<file path="src/rtl/quad_pkg.sv">
// quad_pkg: constants and helpers shared by the quadrature front end.
//   ctrl_state_e  : control FSM encoding (ST_STARTUP, ST_RUN)
//   SYNC_STAGES   : depth of the per-channel input synchronizer
//   is_double_step: true when both quadrature bits change in one step
package quad_pkg;

  typedef enum logic {
    ST_STARTUP = 1'b0,
    ST_RUN     = 1'b1
  } ctrl_state_e;

  // Two-flop synchronizer ahead of each debounce counter. This adds
  // SYNC_STAGES edges to every clean-output transition.
  localparam int SYNC_STAGES = 2;

  // A legal quadrature (Gray) step flips exactly one of {a,b}.
  // A step that flips both means the encoder skipped a state.
  function automatic logic is_double_step(input logic [1:0] ab_now,
                                          input logic [1:0] ab_next);
    return &(ab_now ^ ab_next);
  endfunction

endpackage

</file>
<file path="src/rtl/debounce_chan.sv">
// debounce_chan: one quadrature channel, synchronized and debounced.
//   clk, reset : clock, synchronous active-high reset
//   raw        : asynchronous pin level
//   clean      : debounced level
//   flip       : high in the cycle whose rising edge will toggle clean
//   idle       : debounce counter is zero (no pending mismatch)
module debounce_chan #(
  parameter int DEBOUNCE_CYCLES = 16,
  parameter int CNT_W           = 5
) (
  input  logic clk,
  input  logic reset,
  input  logic raw,
  output logic clean,
  output logic flip,
  output logic idle
);

  localparam logic [CNT_W-1:0] CNT_LAST = CNT_W'(DEBOUNCE_CYCLES - 1);

  logic             s1_q, s1_d;
  logic             s2_q, s2_d;
  logic             clean_q, clean_d;
  logic [CNT_W-1:0] cnt_q, cnt_d;
  logic             mismatch;

  always_comb begin
    // NOTE: every always_comb output gets a default first so no path
    // leaves it unassigned; that is what keeps latches from being inferred.
    s1_d     = raw;
    s2_d     = s1_q;
    clean_d  = clean_q;
    cnt_d    = '0;
    mismatch = (s2_q != clean_q);
    flip     = 1'b0;
    if (mismatch) begin
      if (cnt_q == CNT_LAST) begin
        // Mismatch has now held for DEBOUNCE_CYCLES edges: accept it.
        clean_d = s2_q;
        flip    = 1'b1;
      end else begin
        cnt_d = cnt_q + CNT_W'(1);
      end
    end
  end

  // NOTE: sequential state uses non-blocking assignments only, so every
  // flop samples the pre-edge values regardless of statement order.
  always_ff @(posedge clk) begin
    if (reset) begin
      s1_q    <= 1'b0;
      s2_q    <= 1'b0;
      clean_q <= 1'b0;
      cnt_q   <= '0;
    end else begin
      s1_q    <= s1_d;
      s2_q    <= s2_d;
      clean_q <= clean_d;
      cnt_q   <= cnt_d;
    end
  end

  assign clean = clean_q;
  assign idle  = (cnt_q == '0);

endmodule

</file>
<file path="src/rtl/quad_conditioner.sv">
// quad_conditioner: conditions the two raw quadrature pins for the encoder.
//   clk, reset      : clock, synchronous active-high reset
//   a_raw, b_raw    : asynchronous quadrature pins
//   a, b            : debounced channels for the encoder
//   ready           : startup settling period is over
//   stable          : neither channel has a pending mismatch
//   illegal         : one-cycle pulse after both channels changed together
//   err_count       : saturating count of illegal pulses
module quad_conditioner
  import quad_pkg::*;
#(
  parameter int DEBOUNCE_CYCLES = 16,
  parameter int CNT_W           = 5,
  parameter int ERR_W           = 8
) (
  input  logic             clk,
  input  logic             reset,
  input  logic             a_raw,
  input  logic             b_raw,
  output logic             a,
  output logic             b,
  output logic             ready,
  output logic             stable,
  output logic             illegal,
  output logic [ERR_W-1:0] err_count
);

  // One extra bit so DEBOUNCE_CYCLES+SYNC_STAGES still fits when
  // DEBOUNCE_CYCLES sits at the top of its range.
  localparam int STARTUP_W = CNT_W + 1;
  localparam logic [STARTUP_W-1:0] STARTUP_LAST =
    STARTUP_W'(DEBOUNCE_CYCLES + SYNC_STAGES - 1);

  logic a_flip, b_flip, a_idle, b_idle;

  debounce_chan #(.DEBOUNCE_CYCLES(DEBOUNCE_CYCLES), .CNT_W(CNT_W)) u_chan_a (
    .clk(clk), .reset(reset), .raw(a_raw), .clean(a), .flip(a_flip), .idle(a_idle)
  );

  debounce_chan #(.DEBOUNCE_CYCLES(DEBOUNCE_CYCLES), .CNT_W(CNT_W)) u_chan_b (
    .clk(clk), .reset(reset), .raw(b_raw), .clean(b), .flip(b_flip), .idle(b_idle)
  );

  ctrl_state_e          state_q, state_d;
  logic [STARTUP_W-1:0] startup_cnt_q, startup_cnt_d;
  logic                 double_q, double_d;
  logic                 illegal_q, illegal_d;
  logic [ERR_W-1:0]     err_count_q, err_count_d;

  always_comb begin
    state_d       = state_q;
    startup_cnt_d = startup_cnt_q;
    if (state_q == ST_STARTUP) begin
      if (startup_cnt_q == STARTUP_LAST) begin
        state_d = ST_RUN;
      end else begin
        startup_cnt_d = startup_cnt_q + STARTUP_W'(1);
      end
    end

    // Qualified by the state before the edge on which the outputs move, so
    // power-up levels settling on the STARTUP->RUN edge stay silent.
    double_d = (state_q == ST_RUN) &&
               is_double_step({a, b}, {a ^ a_flip, b ^ b_flip});

    // The pulse lands one edge after the double change.
    illegal_d   = double_q;
    err_count_d = err_count_q;
    if (double_q && (err_count_q != '1)) begin
      err_count_d = err_count_q + ERR_W'(1);
    end
  end

  always_ff @(posedge clk) begin
    if (reset) begin
      state_q       <= ST_STARTUP;
      startup_cnt_q <= '0;
      double_q      <= 1'b0;
      illegal_q     <= 1'b0;
      err_count_q   <= '0;
    end else begin
      state_q       <= state_d;
      startup_cnt_q <= startup_cnt_d;
      double_q      <= double_d;
      illegal_q     <= illegal_d;
      err_count_q   <= err_count_d;
    end
  end

  assign ready     = (state_q == ST_RUN);
  assign stable    = a_idle && b_idle;
  assign illegal   = illegal_q;
  assign err_count = err_count_q;

endmodule

</file>
<file path="config.mk">
export PLATFORM = asap7
export DESIGN_NAME = quad_conditioner
export DESIGN_NICKNAME = d
export VERILOG_FILES = /design/src/rtl/quad_pkg.sv /design/src/rtl/debounce_chan.sv /design/src/rtl/quad_conditioner.sv
export SDC_FILE = /design/constraint.sdc
export NUM_CORES = 1
export LEC_CHECK = 0
export ABC_CLOCK_PERIOD_IN_PS = 940
export BUFFER_PORTS_ARGS = -buffer_cell BUFx4_ASAP7_75t_R
export CAP_MARGIN = 20
export CORE_MARGIN = 1.5
export CORE_UTILIZATION = 35
export CORNER = WC
export CTS_CLUSTER_DIAMETER = 50
export DETAILED_ROUTE_END_ITERATION = 7
export GPL_TIMING_DRIVEN = 1
export PLACE_DENSITY_LB_ADDON = 0.15
export RECOVER_POWER = 50
export SYNTH_ARGS = -nofsm -noshare
export SYNTH_HDL_FRONTEND = slang
export SYNTH_HIERARCHICAL = 1
export SYNTH_MINIMUM_KEEP_SIZE = 0
export SYNTH_SLANG_ARGS = --single-unit
</file>
<file path="constraint.sdc">
# times in ps, capacitances in fF
create_clock -name clk -period 940 [get_ports clk]
set_input_delay 282 -clock clk [delete_from_list [all_inputs] [get_ports clk]]
set_output_delay 282 -clock clk [all_outputs]
set_load 2 [all_outputs]
</file>
==> metrics.csv, run 1 <==
stage,metric,value,unit
detailed_routing,Starting DRT DRC Count,17,
worst_setup_path,slowest cell delay on critical path,114,ps
sta,skew final,7.249,ps
cells_and_area,Antenna Cells,0,
logic_synthesis,Syn Nets,155,
cts,TritonCTS clock tree,built,
die,DIE HEIGHT,10.62,um
power,internal power,0.04065,mW
global_route,overall routing resource usage,3.664,%
logic_synthesis,mean area per synthesized cell,0.1347,sq um
sta,Max Slew Vio Count,0,
logic_synthesis,Synth area leaders,"DFFHQNx1, AND3x1, NAND2x1",
sta,final worst slack,332.7,ps
cells_and_area,P&R area growth vs syn,13.98,%
worst_setup_path,CP Launch Type,flip-flop,
worst_setup_path,Setup CP Type,flip-flop to output port,
power,leakage power,308.1,nW
sta,Max Freq,1647,MHz
worst_setup_path,Critical Path Sink Type,output port,
cts,Max clock buf depth,2,
placed_design,Placer Congestion,0.5219,
cells_and_area,ratio of cells with drive above 1 in the final layout,25.30,%
detailed_routing,routed vias/inst,5.741,
logic_synthesis,Mapped Cells,151,
global_route,largest net degree at the start of global routing,12,
placed_design,DP Wirelength,238.3,um
sta,Slew @ Worst Pin,119.4,ps
outcome,outcome,finished clean,
global_route,GR Overflow Total,0,
sta,TNS Setup,0,ps
power,Sw Ratio,22.53,%
worst_hold_path,Hold Crit Class,flip-flop to flip-flop,
cts,"Reg clk slew, reported paths",45,ps
sta,Slew headroom,62.67,%
sta,final critical-path required period,607.3,ps
sta,RSZ-0062 raised after global routing,false,
detailed_routing,M4 Wirelength,27,um
power,clock share of power,31.8,%
worst_setup_path,cells along the critical path,AND5x1 > AND2x2 > BUFx4,
sta,Final setup viols,0,
cts,CTS HTree Levels,2,
logic_synthesis,"Seq/Total Area, Yosys",47.31,%
detailed_routing,final wirelength,320,um
flow_run,max_cap viols,0,
power,Combinational Power Share,4.7,%
power,Peak VDD IR,0.4796,mV
cts,Root Driver,BUFx2,
die,Initial Utilization,36.90,%
power,Psw,0.01191,mW
logic_synthesis,post-synthesis cell area,20.34,sq um
detailed_routing,DR vias,1263,
logic_synthesis,top cell type by total area after synthesis,DFFHQNx1,
die,die area,112.8,sq um
worst_setup_path,CP max-delay cell,DFFHQNx1,
detailed_routing,drt pass-1 iters,3,
worst_setup_path,Worst Path Required,658,ps
global_route,number of global-route vias before repair,1207,
cts,post-cts sizing count,0,
placed_design,Setup WS pre-CTS,421.8,ps
logic_synthesis,proportion of netlist area held by the largest area contributor,47.31,%
cts,worst skew pair latency,75,ps
die,io pins,17,
detailed_routing,routed len/inst,1.455,um
sta,Final Cycle Share,64.61,%
die,cell row count,27,
worst_setup_path,CP max FO,6,
cts,hold buffers post-CTS,0,
global_route,first-pass GRT wire length,528,um
cells_and_area,number of fill cells,272,
cts,CTS buffer count,5,
logic_synthesis,Synth cell types,24,
cells_and_area,nets,170,
logic_synthesis,synthesized flop and latch total,33,
cts,Post-CTS Setup Inserts,0,
worst_setup_path,critical path arrival,325,ps
power,Sequential Power Share,63.5,%
power,PwrDens,2281,nW/um^2
detailed_routing,M3 WL post-DR,153,um
die,Die Width,10.62,um
detailed_routing,DRC,0,
logic_synthesis,Yosys Warn Count,34,
die,core area,55.11,sq um
detailed_routing,M2 wire length,131,um
sta,final number of hold-violating endpoints,0,
worst_setup_path,reg2reg setup slack,579,ps
detailed_routing,Antenna Nets Post-Route,0,
placed_design,Buffers on Ports,16,
cts,CTS Sinks,33,
==> worst max-delay path, delay by kind of cell (launching register included) <==
family	cells	cell delay, ps
DFF	1	114
buffers and inverters	1	35
and+or+nand+nor	2	103
==> state kept, by name, summed over array words and instances (netlist names) <==
register        flops
double_q            1
err_count           8
illegal             1
ready               1
startup_cnt_q       6
u_chan_a/clean      1
u_chan_a/cnt_q      5
u_chan_a/s1_q       1
u_chan_a/s2_q       1
u_chan_b/clean      1
u_chan_b/cnt_q      5
u_chan_b/s1_q       1
u_chan_b/s2_q       1
==> power groups by stage <==
| stage | Combinational [mW] | Clock, mW | Sequential (mW) |
|---|---|---|---|
| floorplan | 0.00199 | 0 | 0.0349 |
| global placement | 0.00250 | 0 | 0.0349 |
| detailed placement | 0.00251 | 0 | 0.0350 |
| CTS | 0.00252 | 0.0173 | 0.0335 |
| global route | 0.00259 | 0.0183 | 0.0336 |
| finish | 0.00248 | 0.0168 | 0.0336 |
==> worst paths after layout <==
kind                                start                         to  cells after the start
max          u_chan_a/cnt_q[0]$_SDFF_PP0_                     stable                      3
min reg2reg      u_chan_b/s1_q$_SDFF_PP0_   u_chan_b/s2_q$_SDFF_PP0_                      1
min              u_chan_b/s1_q$_SDFF_PP0_   u_chan_b/s2_q$_SDFF_PP0_                      1
max reg2reg     err_count[0]$_SDFFE_PP0P_  err_count[7]$_SDFFE_PP0P_                      4
==> synth_stat cells <==
cell type	count
OR2x4	1
AOI21x1	4
XNOR2x2	1
OA211x2	5
OA21x2	2
XOR2x2	4
OR3x1	8
OR5x1	1
AND5x1	2
AND2x2	6
OAI21x1	5
DFFHQNx1	33
AND4x1	1
INVx1	21
BUFx4f	1
NAND2x1	11
OR4x1	7
AND3x1	17
AO21x1	4
BUFx2	3
NOR2x1	9
BUFx5	1
AOI211x1	1
BUFx6f	3
==> layout make-up <==
class                           count  area, sq um  area share (%)
Sequential cell                    33        9.623           41.51
Multi-Input combinational cell     89        8.908           38.43
Timing Repair Buffer               16        1.604           6.918
Tap cell                           54        1.575           6.792
Inverter                           21       0.9185           3.962
Clock buffer                        7       0.5540           2.390
==> layout by cell type, fill, tap and decap left out <==
cell      count
XOR2x2        4
BUFx2         7
OR5x1         1
OA211x2       5
AND4x1        1
XNOR2x2       1
AND2x2        6
OA21x2        2
OAI21x1       5
INVx1        21
BUFx4        15
BUFx4f        1
AND3x1       17
OR4x1         7
DFFHQNx1     33
AND5x1        2
NAND2x1      11
AOI21x1       4
NOR2x1        9
OR3x1         8
OR2x4         1
AO21x1        4
AOI211x1      1
==> metrics by stage <==
step	area [sq um]	cells	hold slack (ps)	utilization, %	power (mW)
2_1_floorplan	20.34	151	70.20	-	0.03688
3_3_place_gp	22.66	213	72.26	41.11	0.03744
3_5_place_dp	22.66	213	72.11	41.11	0.03746
4_1_cts	23.21	220	72.19	42.12	0.05342
5_1_grt	23.18	220	74.38	42.06	0.05442
6_report	23.18	220	71.80	42.06	0.05287
==> routing by layer <==
layer	GRT usage (%)	share of wire, %	up-vias
M3	6.967	48	51
M4	2.416	8.4	13
M5	1.193	2.2	0
M2	7.341	41	670
M1	-	-	529
M6	0	0	0
M7	0	0	-
==> cell families after synthesis <==
logic type	Yosys count	share of synthesized area, %
compound gates	21	11.61
xor+xnor	5	3.943
buf+inv	29	8.889
flops	33	47.31
simple gates	63	28.24
Note: power is estimated with default switching activity, not from simulation.
==> run 2, diff against run 1 <==
- ABC_CLOCK_PERIOD_IN_PS: 940 -> 570
- clock period: 940 -> 570 ps (I/O delays scaled with it)
==> run 2 against run 1 <==
Count of clock-buffer cells in the layout is 1 higher. Sequential power is 65% higher. Clock skew is 0.42 ps higher. Die area stayed put. Non-clock buffer count stayed put. Final area is 1.3% higher. Largest cell class unchanged.
==> metrics.csv, run 2 (synthesis gave the netlist of run 1 again) <==
stage,metric,value,unit
outcome,outcome,finished clean,
die,cell row count,27,
cts,Max clock buf depth,2,
power,leakage power,314.7,nW
flow_run,max_cap viols,0,
global_route,first-pass GRT wire length,544,um
sta,Final Cycle Share,87.72,%
global_route,overall routing resource usage,3.766,%
power,PwrDens,4119,nW/um^2
sta,WHS,71.91,ps
power,clock share of power,38.8,%
worst_setup_path,Critical Path Sink Type,output port,
placed_design,Buffers on Ports,16,
sta,TNS Setup,0,ps
global_route,largest net degree at the start of global routing,12,
die,DIE HEIGHT,10.62,um
detailed_routing,DR vias,1281,
power,Peak VDD IR,0.8285,mV
die,die area,112.8,sq um
sta,Max Freq,2000,MHz
cells_and_area,P&R area growth vs syn,15.41,%
power,Sequential Power Share,57.2,%
cts,TritonCTS clock tree,built,
detailed_routing,drt pass-1 iters,2,
power,Sw Ratio,21.07,%
global_route,GR Overflow Total,0,
global_route,GR Util M3,7.188,%
sta,Slew @ Worst Pin,117.5,ps
detailed_routing,routed vias/inst,5.796,
cells_and_area,number of fill cells,280,
sta,RSZ-0062 raised after global routing,false,
cts,"Reg clk slew, reported paths",51,ps
cts,hold buffers post-CTS,0,
detailed_routing,routed len/inst,1.448,um
power,Psw,0.02037,mW
die,io pins,17,
sta,final number of hold-violating endpoints,0,
worst_setup_path,Setup CP Type,flip-flop to output port,
sta,Max Slew Vio Count,0,
cells_and_area,"commonest cells after routing, fill and taps aside","DFFHQNx1, INVx1, AND3x1",
cts,CTS buffer count,5,
die,Initial Utilization,36.90,%
detailed_routing,Antenna Nets Post-Route,0,
power,internal power,0.07600,mW
power,Combinational Power Share,4.1,%
cts,worst skew pair latency,76,ps
cells_and_area,Largest register FFs,8,
global_route,M4 Usage GRT,2.272,%
cells_and_area,Antenna Cells,0,
sta,final critical-path required period,500.0,ps
global_route,Global Route M2 Usage,7.702,%
cts,Post-CTS Setup Inserts,0,
cells_and_area,nets,170,
cells_and_area,"most common cell after layout, fill and taps aside",DFFHQNx1,
die,core area,55.11,sq um
cts,post-cts sizing count,0,
sta,Final setup viols,0,
die,Die Width,10.62,um
placed_design,Placer Congestion,0.5222,
worst_hold_path,Hold Crit Class,flip-flop to flip-flop,
worst_setup_path,CP Launch Type,flip-flop,
detailed_routing,final wirelength,320,um
global_route,number of global-route vias before repair,1254,
detailed_routing,DRC,0,
cts,CTS Sinks,33,
sta,Slew headroom,63.28,%
sta,skew final,7.666,ps
worst_setup_path,Worst Path Required,399,ps
global_route,GR peak layer,M2,
cts,CTS HTree Levels,2,
placed_design,DP Wirelength,244.7,um
worst_setup_path,CP max FO,6,
detailed_routing,Starting DRT DRC Count,29,
worst_setup_path,critical path arrival,329,ps
power,Tot Pwr,0.09669,mW
cells_and_area,ratio of cells with drive above 1 in the final layout,25.75,%
cts,Root Driver,BUFx2,
[run 2: cell type report]
type                    count  area [sq um]  share of cell area (%)
flip-flops and latches     33         9.623                   40.99
multi-input cells          89         8.908                   37.95
repair buffers             16         1.604                   6.832
well taps                  54         1.575                   6.708
inverters                  21        0.9185                   3.913
clock buffers               8        0.8456                   3.602
[run 2: layer usage]
| metal | part of all wire (%) | up-vias | routed length [um] |
|---|---|---|---|
| M7 | 0 | - | 0 |
| M6 | 0 | 0 | 0 |
| M1 | - | 530 | - |
| M3 | 48 | 52 | 155 |
| M2 | 41 | 687 | 132 |
| M4 | 7.2 | 12 | 23 |
| M5 | 2.5 | 0 | 8 |
[run 2: power by group through the flow]
stage	registers (mW)	clock network, mW	logic (mW)
finish	0.0553	0.0375	0.00393
global route	0.0553	0.0397	0.00413
CTS	0.0553	0.0382	0.00402
detailed placement	0.0576	0	0.00400
global placement	0.0576	0	0.00398
floorplan	0.0575	0	0.00317
[run 2: worst paths after layout]
path                                      from                         to  slack (ps)  depth (start not counted)
setup / recovery  u_chan_a/cnt_q[0]$_SDFF_PP0_                     stable          70                          3
hold / removal        u_chan_b/s1_q$_SDFF_PP0_   u_chan_b/s2_q$_SDFF_PP0_          72                          1
setup reg to reg     err_count[0]$_SDFFE_PP0P_  err_count[7]$_SDFFE_PP0P_         207                          4
hold reg to reg       u_chan_b/s1_q$_SDFF_PP0_   u_chan_b/s2_q$_SDFF_PP0_          72                          1
[run 2: stage by stage]
stage	util [%]	setup WS, ps	area, sq um	std cells
floorplan	-	201.1	20.34	151
global placement	41.11	166.9	22.66	213
detailed placement	41.11	163.1	22.66	213
CTS	42.65	67.42	23.50	221
global route	42.59	56.76	23.47	221
finish	42.59	69.97	23.47	221
[run 2: worst max-delay path, cell delays in order (launching register included)]
cell and delay (ps):
DFFHQNx1 116, AND5x1 71, AND2x2 31, BUFx4 35
